$ cat src/rtl/thor2024_pkg.sv
// Shared types for the flow-control tracker: FSM state encoding and the
// per-entry record kept for each outstanding branch/jump.
package thor2024_pkg;

   localparam int FC_PC_W = 32;

   typedef enum logic [1:0] {
      ST_EMPTY   = 2'd0,
      ST_BUSY    = 2'd1,
      ST_RECOVER = 2'd2
   } fc_state_t;

   typedef struct packed {
      logic               valid;
      logic               done;
      logic               pred;
      logic               taken;
      logic [FC_PC_W-1:0] pc;
   } fc_entry_t;

endpackage

$ cat src/rtl/thor2024_fc_tracker.sv
// Circular tracker of outstanding flow-control instructions: allocates at
// decode, resolves out of order, retires in order, redirects on mispredict.
//
// state      | meaning
// -----------+-------------------------------------------------------------
// ST_EMPTY   | no outstanding entries
// ST_BUSY    | one or more outstanding entries
// ST_RECOVER | one cycle after a mispredict; allocation held off, rd_v high
module thor2024_fc_tracker
   import thor2024_pkg::*;
#(
   parameter int  DEPTH = 4,
   parameter int  AW    = 32,
   localparam int TW    = $clog2(DEPTH)
) (
   input  logic          clk,
   input  logic          rst_n,
   input  logic          flush,
   input  logic          dec_v,
   input  logic          dec_fc,
   input  logic [AW-1:0] dec_pc,
   input  logic          dec_pred,
   output logic          dec_rdy,
   output logic [TW-1:0] dec_tag,
   input  logic          rs_v,
   input  logic [TW-1:0] rs_tag,
   input  logic          rs_taken,
   input  logic [AW-1:0] rs_npc,
   output logic          rd_v,
   output logic [AW-1:0] rd_pc,
   output logic          cm_v,
   output logic [AW-1:0] cm_pc,
   output logic          cm_taken,
   input  logic          cm_rdy,
   output logic [TW:0]   cnt
);

   fc_entry_t     ent_q [DEPTH];
   fc_entry_t     ent_n [DEPTH];
   logic [TW-1:0] head_q, head_n;
   logic [TW-1:0] tail_q, tail_n;
   logic [TW:0]   cnt_q, cnt_n;
   fc_state_t     state_q, state_n;
   logic          live_q;
   logic          rd_v_q;
   logic [AW-1:0] rd_pc_q;

   logic          rs_ok;
   logic          mispredict;
   logic          full;
   logic          alloc;
   logic          retire;
   logic [TW-1:0] rs_off;

   assign rs_ok      = rs_v & ent_q[rs_tag].valid & ~ent_q[rs_tag].done;
   assign mispredict = rs_ok & (rs_taken != ent_q[rs_tag].pred);
   assign full       = (cnt_q == (TW+1)'(DEPTH));
   // live_q holds ready low until the first edge after reset release
   assign dec_rdy    = live_q & (state_q != ST_RECOVER) & ~full & ~mispredict;
   assign alloc      = dec_v & dec_fc & dec_rdy;
   assign cm_v       = ent_q[head_q].valid & ent_q[head_q].done;
   assign retire     = cm_v & cm_rdy;
   assign rs_off     = rs_tag - head_q;

   assign dec_tag  = tail_q;
   assign cm_pc    = AW'(ent_q[head_q].pc);
   assign cm_taken = ent_q[head_q].taken;
   assign rd_v     = rd_v_q;
   assign rd_pc    = rd_pc_q;
   assign cnt      = cnt_q;

   always_comb begin
      ent_n  = ent_q;
      head_n = head_q;
      tail_n = tail_q;
      cnt_n  = cnt_q;

      if (retire) begin
         ent_n[head_q].valid = 1'b0;
         ent_n[head_q].done  = 1'b0;
         head_n              = head_q + 1'b1;
      end

      if (rs_ok) begin
         ent_n[rs_tag].done  = 1'b1;
         ent_n[rs_tag].taken = rs_taken;
      end

      if (mispredict) begin
         // age is measured as ring distance from head; anything past rs_tag is wrong-path
         for (int i = 0; i < DEPTH; i++) begin
            if (TW'(TW'(i) - head_q) > rs_off) begin
               ent_n[i].valid = 1'b0;
               ent_n[i].done  = 1'b0;
            end
         end
         tail_n = rs_tag + 1'b1;
         cnt_n  = {1'b0, rs_off} + (TW+1)'(1) - (TW+1)'(retire);
      end else begin
         if (alloc) begin
            ent_n[tail_q].valid = 1'b1;
            ent_n[tail_q].done  = 1'b0;
            ent_n[tail_q].pred  = dec_pred;
            ent_n[tail_q].taken = 1'b0;
            ent_n[tail_q].pc    = FC_PC_W'(dec_pc);
            tail_n              = tail_q + 1'b1;
         end
         cnt_n = cnt_q + (TW+1)'(alloc) - (TW+1)'(retire);
      end

      if (flush) begin
         for (int i = 0; i < DEPTH; i++) begin
            ent_n[i] = '0;
         end
         head_n = '0;
         tail_n = '0;
         cnt_n  = '0;
      end
   end

   always_comb begin
      state_n = state_q;
      if (flush) begin
         state_n = ST_EMPTY;
      end else if (mispredict) begin
         state_n = ST_RECOVER;
      end else if (cnt_n == '0) begin
         state_n = ST_EMPTY;
      end else begin
         state_n = ST_BUSY;
      end
   end

   always_ff @(posedge clk or negedge rst_n) begin
      if (!rst_n) begin
         state_q <= ST_EMPTY;
      end else begin
         state_q <= state_n;
      end
   end

   always_ff @(posedge clk or negedge rst_n) begin
      if (!rst_n) begin
         for (int i = 0; i < DEPTH; i++) begin
            ent_q[i] <= '0;
         end
         head_q  <= '0;
         tail_q  <= '0;
         cnt_q   <= '0;
         live_q  <= 1'b0;
         rd_v_q  <= 1'b0;
         rd_pc_q <= '0;
      end else begin
         for (int i = 0; i < DEPTH; i++) begin
            ent_q[i] <= ent_n[i];
         end
         head_q <= head_n;
         tail_q <= tail_n;
         cnt_q  <= cnt_n;
         live_q <= 1'b1;
         rd_v_q <= mispredict & ~flush;
         if (mispredict & ~flush) begin
            rd_pc_q <= rs_npc;
         end
      end
   end

endmodule

$ cat config.mk
export PLATFORM = ihp-sg13g2
export DESIGN_NAME = thor2024_fc_tracker
export DESIGN_NICKNAME = d
export VERILOG_FILES = /design/src/rtl/thor2024_pkg.sv /design/src/rtl/thor2024_fc_tracker.sv
export SDC_FILE = /design/constraint.sdc
export NUM_CORES = 1
export LEC_CHECK = 0
export BUFFER_PORTS_ARGS = -buffer_cell sg13g2_buf_2
export CAP_MARGIN = 10
export CORE_MARGIN = 22
export CORE_UTILIZATION = 50
export CTS_CLUSTER_SIZE = 4
export DETAILED_ROUTE_END_ITERATION = 10
export GPL_TIMING_DRIVEN = 1
export PLACE_DENSITY = 0.78
export SLEW_MARGIN = 20
export SYNTH_ARGS = -nofsm -noshare
export SYNTH_HDL_FRONTEND = slang
export SYNTH_SLANG_ARGS = --single-unit
$ cat constraint.sdc
create_clock -name clk -period 2.4 [get_ports clk]
set_clock_uncertainty 0.1 [all_clocks]
set_input_delay 0.12 -clock clk [delete_from_list [all_inputs] [get_ports clk]]
set_output_delay 0.12 -clock clk [all_outputs]
set_load 0.005 [all_outputs]
==> impl_results.md, run 1 <==
* Pins over their fanout limit at 1
* Fraction of layout cells with a size suffix above 1 at 0.184
* Slowest stage delay, CP at 0.45 ns
* Net Count, Synth at 946
* Final #Nets at 1268
* Placement Setup Slack at 0.444 ns
* P_sw at 1.31 mW
* # DRC at 0
* Clock tree root driver cell: buf_8
* Fin area at 20600 um^2
* Initial DRC Count at 527
* Clock buffer count from CTS at just under 50
* Critical path class: reg2out
* Minimum clock period at ~2.1 ns
* Worst reg-to-reg path cell count at 9
* Slew margin rel. at 0.806
* Largest net degree at the start of global routing at 17
* Routed wire per std cell at 30.5 um
* WL final at 36500 um
* Pwr dens at 390 nW/um^2
* Max clock buf depth at 3
* Die width at 228 um
* Worst-skew pair later-pin latency at 0.37 ns
* All-Layer GR Usage at 0.0937
* RSZ-0062 raised after global routing: false
* #FFs+latches synth at about 190
* DRT Pass-1 Iters at 4
* Drt via density at 6.42
* Failing checks: max-fanout violations
* Critical Path Start Type: register
* Hold WS at between 0.04 and 0.05 ns
* Placed cells at roughly 1100
* Total power at about 8.0 mW
* Synthesized area at 16900 um^2
* Internal Power at 6.73 mW
* Routed vias at roughly 7700
* Ys Warns at 1
* Logic gate share of total power at 0.071
* Cell count after synthesis at 871
* # H-tree levels at 5
* Synth cell count leaders: 276 x nand2_1, 186 x dfrbpq_1, 143 x a21oi_1
* Setup TNS at 0 ns
* Post-synthesis sequential area ratio at 0.539
* Slew @ Worst Pin at 0.486 ns
* N_diodes at 0
* Reg power frac at 0.560
* Arr. time, crit path at about 1.9 ns
* # setup viols final at 0
* Clock slew at reported path FFs at 0.03 ns
* Number of tap instances at 0
* Slew Viols, Final at 0
* Initial antenna violation count at 0
* CP Cell Sequence: buf_1 -> buf_1 -> mux4_1 -> buf_2
* IO Pins at between 100 and 150
* Hold Crit Class: in2async
* Clock share of power at 0.370
* Non-Filler Instances at 1197
* Global-route wire length before repair at 56500 um
* Fmax at about 0.47 GHz
* DPL Wire Length at around 27000 um
* CTS tree: built
* Share of the synthesized area in the top cell type at 0.539
* CP delay by family, top: buffers and inverters
* IO buf count at between 100 and 150
* MaxCap Viol Count at 0
* DIE AREA at a little over 50000 um^2
* Vias in the first global route at just under 8000
* Main synth FF type: dfrbpq_1
* Top-count cell post-synth: nand2_1
* Core area at between 30000 and 40000 um^2
* Routed Antenna Nets at 0
* Final Hold Viols at 0
* Netlist cell types at 34
* CP endpoint kind: output port
* Worst Path Buf+Inv at 3
* Most common cell on crit path: buf_1
* Max IR drop VDD at roughly 12 mV
* Final Worst Setup Slack at 0.292 ns
* Worst R2R End: ent_q[63]
* CP max-delay cell: buf_1
* GR Overflow Total at 0
* # rows at 48
* Dpl cell area at 17900 um^2
* Leakage power at 947 nW
* Clock Sinks at 186
* Yosys top cell by area: dfrbpq_1
* Synthesis-to-layout area growth at 22.0%
* Post-cts gate resize count at 0
* Die Y at 228 um
* Final worst path period share at 0.878
* Main area contributors after synthesis: dfrbpq_1 54%, nand2_1 12%, mux4_1 7.9%
* Worst R2R Start: cnt[0]
* Switching Share at 0.163
* Avg Inst Size Synth at 19.4 um^2
* R2r setup slk at around 0.42 ns
* Starting Density at 0.508
* Util after Layout at 0.620
* Largest fanout on the critical path at 8
* RePlAce Congestion at 0.516
* CP Data Required Time at roughly 2.2 ns
* Status: complete, but fails checks
per-layer routing:
layer	track usage	wire, um	vias up	share of wire
Metal2	0.253	20100	3676	0.55
Metal5	0	7	-	0.00019
Metal1	-	-	3784	-
Metal4	0.000939	1310	4	0.036
Metal3	0.135	15100	221	0.41
cell usage in the layout (no fill, tap or decap), types with 8 or more instances in the layout:
cell,synthesis,layout
dfrbpq_1,186,186
xnor2_1,9,9
buf_1,25,118
buf_2,6,155
buf_16,2,16
a21oi_1,143,143
nor2b_1,8,8
mux2_1,40,40
buf_8,38,34
nor2_1,19,19
dlygate4sd3_1,0,70
inv_1,13,19
mux4_1,35,35
and2_1,8,8
nand3_1,8,8
nand2_1,276,276
kinds of logic (layout without fill, tap and decap cells):
kind of cell / after synthesis / after routing / share of synthesized area
multiplexers: 75 / 75 / 0.122
XOR/XNOR: 10 / 10 / 0.00859
other: 1 / 1 / 0.000429
flip-flops: 186 / 186 / 0.539
buffers and inverters: 88 / 414 / 0.0795
AO/OA/AOI/OAI: 160 / 160 / 0.0878
AND/OR/NAND/NOR: 351 / 351 / 0.163
registers in the layout (all words and copies together), names as in the netlist:
register	cells
cnt	3
dec_tag	2
ent_q	144
head_q	2
live_q	1
rd_pc	32
rd_v	1
state_q	1
worst max-delay path by stage:
stage                      end  slack (ns)      start  cells after the start
global placement     ent_q[40]        0.51     cnt[0]                      9
global route         cm_pc[20]        0.17  head_q[0]                      6
finish               cm_pc[14]        0.29  head_q[1]                      4
CTS                  cm_pc[14]        0.27  head_q[1]                      4
floorplan           state_q[0]        0.93  rs_tag[0]                      9
detailed placement   ent_q[63]        0.44     cnt[0]                      9
power groups by stage:
stage | Combinational, mW | Clock, mW | Sequential [mW]
after detailed placement | 0.494 | 0 | 4.53
after CTS | 0.568 | 2.97 | 4.50
after global placement | 0.483 | 0 | 4.53
final | 0.567 | 2.97 | 4.50
after global routing | 0.619 | 3.11 | 4.51
after floorplan | 0.225 | 0 | 4.52
what timing repair did:
| action | CTS | global route |
|---|---|---|
| hold buffers | 70 | 0 |
| setup buffers | 0 | 0 |
| hold endpoints to repair | 174 | 0 |
| setup endpoints to repair | 0 | 0 |
final cells by class:
type	count	area (um^2)
fill	1570	12700
sequential	186	9110
multi-input combinational	596	6440
timing repair buffer	345	3440
clock buffer	49	1500
inverter	14	78.0
clock inverter	6	32.7
tie	1	7.26
No activity file was read; power rests on OpenSTA's default activity.
==> inputs of run 2 (changes only) <==
- CORE_ASPECT_RATIO: default -> 1.4
- CORE_MARGIN: 22 -> 30
- REMOVE_ABC_BUFFERS: default -> 1
==> run 2 against run 1 <==
Effect of this change:
- the run still ends with max-fanout violations unresolved
- first-iteration DRC count is 9.1% lower
- sequential cell count did not move
- combinational power is 3% higher
- non-clock buffer count did not move
- critical path depth unchanged
- register-to-register slack gained 0.07 ns
- worst hold slack improved by 0.092 ns
- die area increased by 15%
- setup slack better by 0.050 ns
- final cell count stayed put
- maximum frequency rose by 2.4%
- count of clock-buffer cells in the layout stayed put
==> impl_results.md, run 2 (synthesis gave the netlist of run 1 again) <==
* Max clock buf depth at 3 (unchanged)
* Final Hold Viols at 0 (unchanged)
* Routed wire per std cell at 31.5 um (+3.3%)
* Final #Nets at 1268 (unchanged)
* # setup viols final at 0 (unchanged)
* Die width at 215 um (-5.5%)
* Slew @ Worst Pin at 0.451 ns (-0.0351 ns)
* Drt via density at 6.35 (-1.1%)
* Worst-skew pair later-pin latency at 0.38 ns (about the same)
* Final worst path period share at 0.857 (-0.0208)
* Setup TNS at 0 ns (unchanged)
* Clock Sinks at 186 (unchanged)
* Non-Filler Instances at 1197 (unchanged)
* N_diodes at 0 (unchanged)
* DIE AREA at 59800 um^2 (+15%)
* All-Layer GR Usage at 0.0832 (-0.0105)
* Number of flip-flops in the largest register at 144 (unchanged)
* Initial DRC Count at 479 (-9.1%)
* Top reg by flops: ent_q
* Slowest stage delay, CP at 0.44 ns (about the same)
* # DRC at 0 (unchanged)
* MaxCap Viol Count at 0 (unchanged)
* CP max-delay cell: buf_1
* Fraction of layout cells with a size suffix above 1 at 0.185 (+0.000835)
* Largest net degree at the start of global routing at 17 (unchanged)
* Most common cell on crit path: buf_1
* Pwr dens at 389 nW/um^2 (-0.19%)
* Placed cells at 1070 (-0.19%)
* CP Data Required Time at 2.18 ns (about the same)
* Vias in the first global route at 7576 (-3.2%)
* Number of tap instances at 0 (unchanged)
* # H-tree levels at 5 (unchanged)
* IO buf count at 147 (unchanged)
* Hold WS at 0.138 ns (+0.0923 ns)
* Critical Path Start Type: register
* Most frequent cells in the layout: 276 x nand2_1, 186 x dfrbpq_1, 156 x buf_2, 143 x a21oi_1, 115 x buf_1
* Commonest non-fill, non-tap cell in the layout: nand2_1
* DRT Pass-1 Iters at 4 (unchanged)
* Routed Antenna Nets at 0 (unchanged)
* Slew Viols, Final at 0 (unchanged)
* Global-route wire length before repair at 56100 um (-0.64%)
* Initial antenna violation count at 0 (unchanged)
* Util after Layout at 0.618 (-0.00193)
* Largest fanout on the critical path at 8 (unchanged)
* Clock slew at reported path FFs at 0.03 ns (about the same)
* Synthesis-to-layout area growth at 22.1% (about the same)
* RePlAce Congestion at 0.560 (+8.5%)
* DPL Wire Length at 27400 um (+3.3%)
* Failing checks: max-fanout violations
* Fmax at 0.486 GHz (+2.4%)
* Routed vias at 7597 (-1.1%)
* Status: complete, but fails checks
* Critical path class: reg2out
* CP Cell Sequence: buf_1 -> buf_1 -> mux4_1 -> buf_2
* Max IR drop VDD at 3.99 mV (-67%)
* Hold Crit Class: in2reg
* RSZ-0062 raised after global routing: false
* Total power at 8.04 mW (about the same)
* # rows at 57 (+19%)
* WL final at 37700 um (+3.3%)
* Pins over their fanout limit at 1 (unchanged)
* Minimum clock period at 2.06 ns (-0.0498 ns)
* Starting Density at 0.506 (-0.00207)
* Die Y at 278 um (+22%)
* IO Pins at 148 (unchanged)
* Clock buffer count from CTS at 49 (unchanged)
* Core area at 33400 um^2 (+0.41%)
* CP endpoint kind: output port
* CTS tree: built
* Clock tree root driver cell: buf_8
* Arr. time, crit path at 1.84 ns (-0.05 ns)
* GR Overflow Total at 0 (unchanged)
* Slew margin rel. at 0.820 (+0.0140)
* Leakage power at 950 nW (+0.37%)
run 2: changes by cell type in the layout (fill, tap and decap cells not counted):
cell           delta
buf_1             -3
dlygate4sd3_1     +2
buf_2             +1
run 2: path summary, 6_finish.rpt:
check / from / to / slack [ns] / cells after the start
max in group asynchronous: rst_n / rd_pc[26] / 1.14 / 6
min: dec_v / dec_tag[1] / 0.14 / 6
max: head_q[1] / cm_pc[21] / 0.34 / 4
max reg2reg: ent_q[35] / rd_pc[13] / 0.49 / 7
min in group asynchronous: rst_n / ent_q[114] / 0.29 / 2
min reg2reg: ent_q[7] / ent_q[7] / 0.19 / 2
run 2: power by group:
group          internal (mW)  switching (mW)
Clock                   1.99           0.967
Combinational          0.312           0.270
Sequential              4.43          0.0673
Total                   6.73            1.30
run 2: layout make-up:
class / count / area (um^2)
fill: 1606 / 12800
sequential: 186 / 9110
multi-input combinational: 596 / 6440
timing repair buffer: 345 / 3460
clock buffer: 49 / 1500
inverter: 14 / 78.0
clock inverter: 6 / 32.7
tie: 1 / 7.26
run 2: repair_timing:
action	CTS	global route
setup buffers	0	0
hold buffers	72	0
hold endpoints to repair	174	0
resized for setup	0	0
setup endpoints to repair	0	0
run 2: metal layers:
| metal | routed length, um | share of wire | GRT usage | up-vias |
|---|---|---|---|---|
| Metal1 | - | - | - | 3784 |
| Metal2 | 20300 | 0.54 | 0.220 | 3609 |
| Metal3 | 15900 | 0.42 | 0.121 | 204 |
| Metal4 | 1470 | 0.039 | 0.00102 | 0 |
| Metal5 | 0 | 0 | 0 | - |
run 2: worst max-delay path, delay by kind of cell, from the launching register on:
kind / cells / cell delay [ns]
mux: 1 / 0.35
buf+inv: 3 / 0.88
flops: 1 / 0.23
run 2: per-stage QoR:
stage               instance area [um^2]  worst slack, ns
floorplan                          15600           -0.189
global route                       20600            0.195
detailed placement                 17900            0.460
finish                             20600            0.342
CTS                                20600            0.278
global placement                   17900            0.522
==> inputs of run 3 (changes only) <==
--- a/config.mk
+++ b/config.mk
@@ -6,4 +6,5 @@
 export NUM_CORES = 1
 export LEC_CHECK = 0
+export ABC_AREA = 1
 export BUFFER_PORTS_ARGS = -buffer_cell sg13g2_buf_2
 export CAP_MARGIN = 10
==> constraint.sdc (replaced) <==
create_clock -name clk -period 2.4 [get_ports clk]
set_clock_uncertainty 0.1 [all_clocks]
set_input_delay 0.12 -clock clk [delete_from_list [all_inputs] [get_ports clk]]
set_output_delay 0.12 -clock clk [all_outputs]
set_load 0.02 [all_outputs]
==> run 3 against run 2 <==
Effect of this change:
- highest routed layer is now Metal5
- via count is 7.5% higher
- setup slack lost 0.063 ns
- worst hold slack lost 0.043 ns
- routed wire length grew 3.2%
- the flow still finishes with violations (max-fanout violations)
- critical endpoint is now cm_pc[16]
- design area down 0.96%
- global-route usage up 0.61 points
- sequential power increased by 2%
- count of clock-buffer cells in the layout unchanged
- combinational power grew 39%
- register-to-register slack got worse by 0.07 ns
==> impl_results.md, run 3 <==
* IO buf count at 147 (unchanged)
* DPL Wire Length at 28600 um (+4.5%)
* Commonest non-fill, non-tap cell in the layout: dfrbpq_1
* CP endpoint kind: output port
* WL final at 38900 um (+3.2%)
* # H-tree levels at 5 (unchanged)
* Worst R2R Start: head_q[0]
* Max clock buf depth at 3 (unchanged)
* Status: complete, but fails checks
* Failing checks: max-fanout violations
* Top reg by flops: ent_q
* CTS tree: built
* Starting Density at 0.504 (-0.00227)
* Die width at 212 um (-1.6%)
* Pins over their fanout limit at 1 (unchanged)
* CP startpoint: head_q[0]
* Post-synthesis sequential area ratio at 0.564 (+0.0244)
* R2r setup slk at 0.42 ns (-0.07 ns)
* Final Worst Setup Slack at 0.279 ns (-0.0633 ns)
* # setup viols final at 0 (unchanged)
* Final #Nets at 1377 (+8.6%)
* MaxCap Viol Count at 0 (unchanged)
* Drt via density at 6.25 (-1.5%)
* CP max-delay cell: dfrbpq_1
* RSZ-0062 raised after global routing: false
* N_diodes at 0 (unchanged)
* Fraction of layout cells with a size suffix above 1 at 0.182 (-0.00239)
* Core area at 32100 um^2 (-3.9%)
* CP Cell Sequence: buf_1 -> nor2_2 -> buf_1 -> buf_1 -> buf_1 -> a22oi_1 -> nand2_1 -> buf_2
* Slew margin rel. at 0.875 (+0.0551)
* Synth cell count leaders: 186 x dfrbpq_1, 150 x inv_1, 150 x nand3_1
* Synthesis-to-layout area growth at 26.4%
* Worst-skew pair later-pin latency at 0.37 ns (about the same)
* # rows at 56 (-1.8%)
* Largest fanout on the critical path at 8 (unchanged)
* All-Layer GR Usage at 0.0893 (+0.00614)
* CP delay by family, top: buffers and inverters
* Setup Buffers After CTS at 0 (unchanged)
* Ys Warns at 1 (unchanged)
* Worst Path Buf+Inv at 5 (+2)
* GR Overflow Total at 0 (unchanged)
* Minimum clock period at 2.12 ns (+0.0633 ns)
* Yosys top cell by area: dfrbpq_1
* RePlAce Congestion at 0.566 (+1.1%)
* Number of flip-flops in the largest register at 144 (unchanged)
* Number of tap instances at 0 (unchanged)
* Pwr dens at 408 nW/um^2 (+4.8%)
* Avg Inst Size Synth at 16.7 um^2 (-14%)
* Internal Power at 6.84 mW (+1.7%)
* Total power at 8.34 mW (+3.8%)
* Worst reg-to-reg path cell count at 18 (+11)
* Main area contributors after synthesis: dfrbpq_1 56%, nand3_1 8.4%, o21ai_1 7.9%
* Fmax at 0.471 GHz (-3.0%)
* Global-route wire length before repair at 59500 um (+5.9%)
* Synthesized area at 16200 um^2 (-4.3%)
* Routed vias at 8163 (+7.5%)
* Arr. time, crit path at 1.90 ns (+0.06 ns)
* Vias in the first global route at 8339 (+10%)
* Critical path class: reg2out
* Most common cell on crit path: buf_1
* Cell count after synthesis at 970 (+11%)
* Switching Share at 0.180 (+0.0176)
* Leakage power at 881 nW (-7.3%)
* Top-count cell post-synth: dfrbpq_1
* Most frequent cells in the layout: 186 x dfrbpq_1, 156 x inv_1, 150 x nand3_1, 150 x buf_2, 141 x o21ai_1
* Slew @ Worst Pin at 0.313 ns (-0.138 ns)
* P_sw at 1.50 mW (+15%)
* DIE AREA at 57800 um^2 (-3.3%)
* DRT Pass-1 Iters at 4 (unchanged)
* Clock slew at reported path FFs at 0.03 ns (about the same)
* Worst R2R End: state_q[0]
* Placement Setup Slack at 0.350 ns (-0.109 ns)
* Fin area at 20400 um^2 (-0.96%)
* Reg power frac at 0.549 (-0.011)
* Initial DRC Count at 468 (-2.3%)
* IO Pins at 148 (unchanged)
* Final Hold Viols at 0 (unchanged)
* Die Y at 273 um (-1.7%)
* Dpl cell area at 17700 um^2 (-1.0%)
* Slowest stage delay, CP at 0.23 ns (-0.21 ns)
* Util after Layout at 0.637 (+0.0188)
* Setup TNS at 0 ns (unchanged)
* Largest net degree at the start of global routing at 17 (unchanged)
* Logic gate share of total power at 0.097 (+0.025)
* Netlist cell types at 31 (-8.8%)
* Post-cts gate resize count at 0 (unchanged)
* CP Data Required Time at 2.18 ns (about the same)
* Clock Sinks at 186 (unchanged)
* Share of the synthesized area in the top cell type at 0.564 (+0.0244)
* Main synth FF type: dfrbpq_1
* # DRC at 0 (unchanged)
* Critical Path Start Type: register
* #FFs+latches synth at 186 (unchanged)
* Initial antenna violation count at 0 (unchanged)
* Slew Viols, Final at 0 (unchanged)
* Final worst path period share at 0.884 (+0.0264)
* Hold Crit Class: in2async
* Routed Antenna Nets at 0 (unchanged)
* Max IR drop VDD at 7.07 mV (+77%)
* Routed wire per std cell at 29.8 um (-5.4%)
* Clock buffer count from CTS at 49 (unchanged)
* Hold Buf Count CTS at 71 (-1.4%)
* Clock share of power at 0.353 (-0.014)
* Clock tree root driver cell: buf_8
## run 3: how the worst max path moves through the flow
stage | to | slack (ns) | depth (start not counted)
finish | cm_pc[16] | 0.28 | 8
global route | cm_pc[16] | 0.09 | 8
CTS | cm_pc[16] | 0.25 | 8
detailed placement | ent_q[88] | 0.35 | 15
global placement | ent_q[95] | 0.43 | 15
floorplan | ent_q[0] | -0.55 | 3
## run 3: routing by layer
metal   routed length, um  track usage  part of all wire  vias up
Metal5                 27            0           0.00069        -
Metal4               1720      0.00276             0.044        2
Metal3              16700        0.133              0.43      280
Metal2              20500        0.233              0.53     3825
Metal1                  -            -                 -     4056
## run 3: power by group through the flow
stage                     registers, mW  clock network, mW  logic, mW
after global routing               4.60               3.09      0.882
after CTS                          4.58               2.96      0.811
after global placement             4.61                  0      0.726
after detailed placement           4.61                  0      0.729
final                              4.58               2.95      0.813
after floorplan                    4.71                  0      0.242
## run 3: stage by stage
step	hold slack, ns	instances
after global routing	0.109	1306
after floorplan	0.0727	903
after CTS	0.106	1306
after detailed placement	0.190	1180
final	0.0952	1306
after global placement	0.187	1180
## run 3: cells by family (layout without fill, tap and decap cells)
| logic type | Yosys count | in the layout | share of synthesized area |
|---|---|---|---|
| and+or+nand+nor | 296 | 296 | 0.159 |
| buffers and inverters | 226 | 562 | 0.103 |
| muxes | 32 | 32 | 0.0359 |
| DFF | 186 | 186 | 0.564 |
| other | 1 | 1 | 0.000449 |
| xor gates and xnor gates | 5 | 5 | 0.00449 |
| AOI/OAI and AO/OA | 224 | 224 | 0.134 |
## run 3: layout make-up
class                           count  area [um^2]
Fill cell                        1555        11700
Sequential cell                   186         9110
Multi-Input combinational cell    557         5380
Timing Repair Buffer              348         3510
Clock buffer                       49         1500
Inverter                          159          893
Clock inverter                      6         32.7
Tie cell                            1         7.26
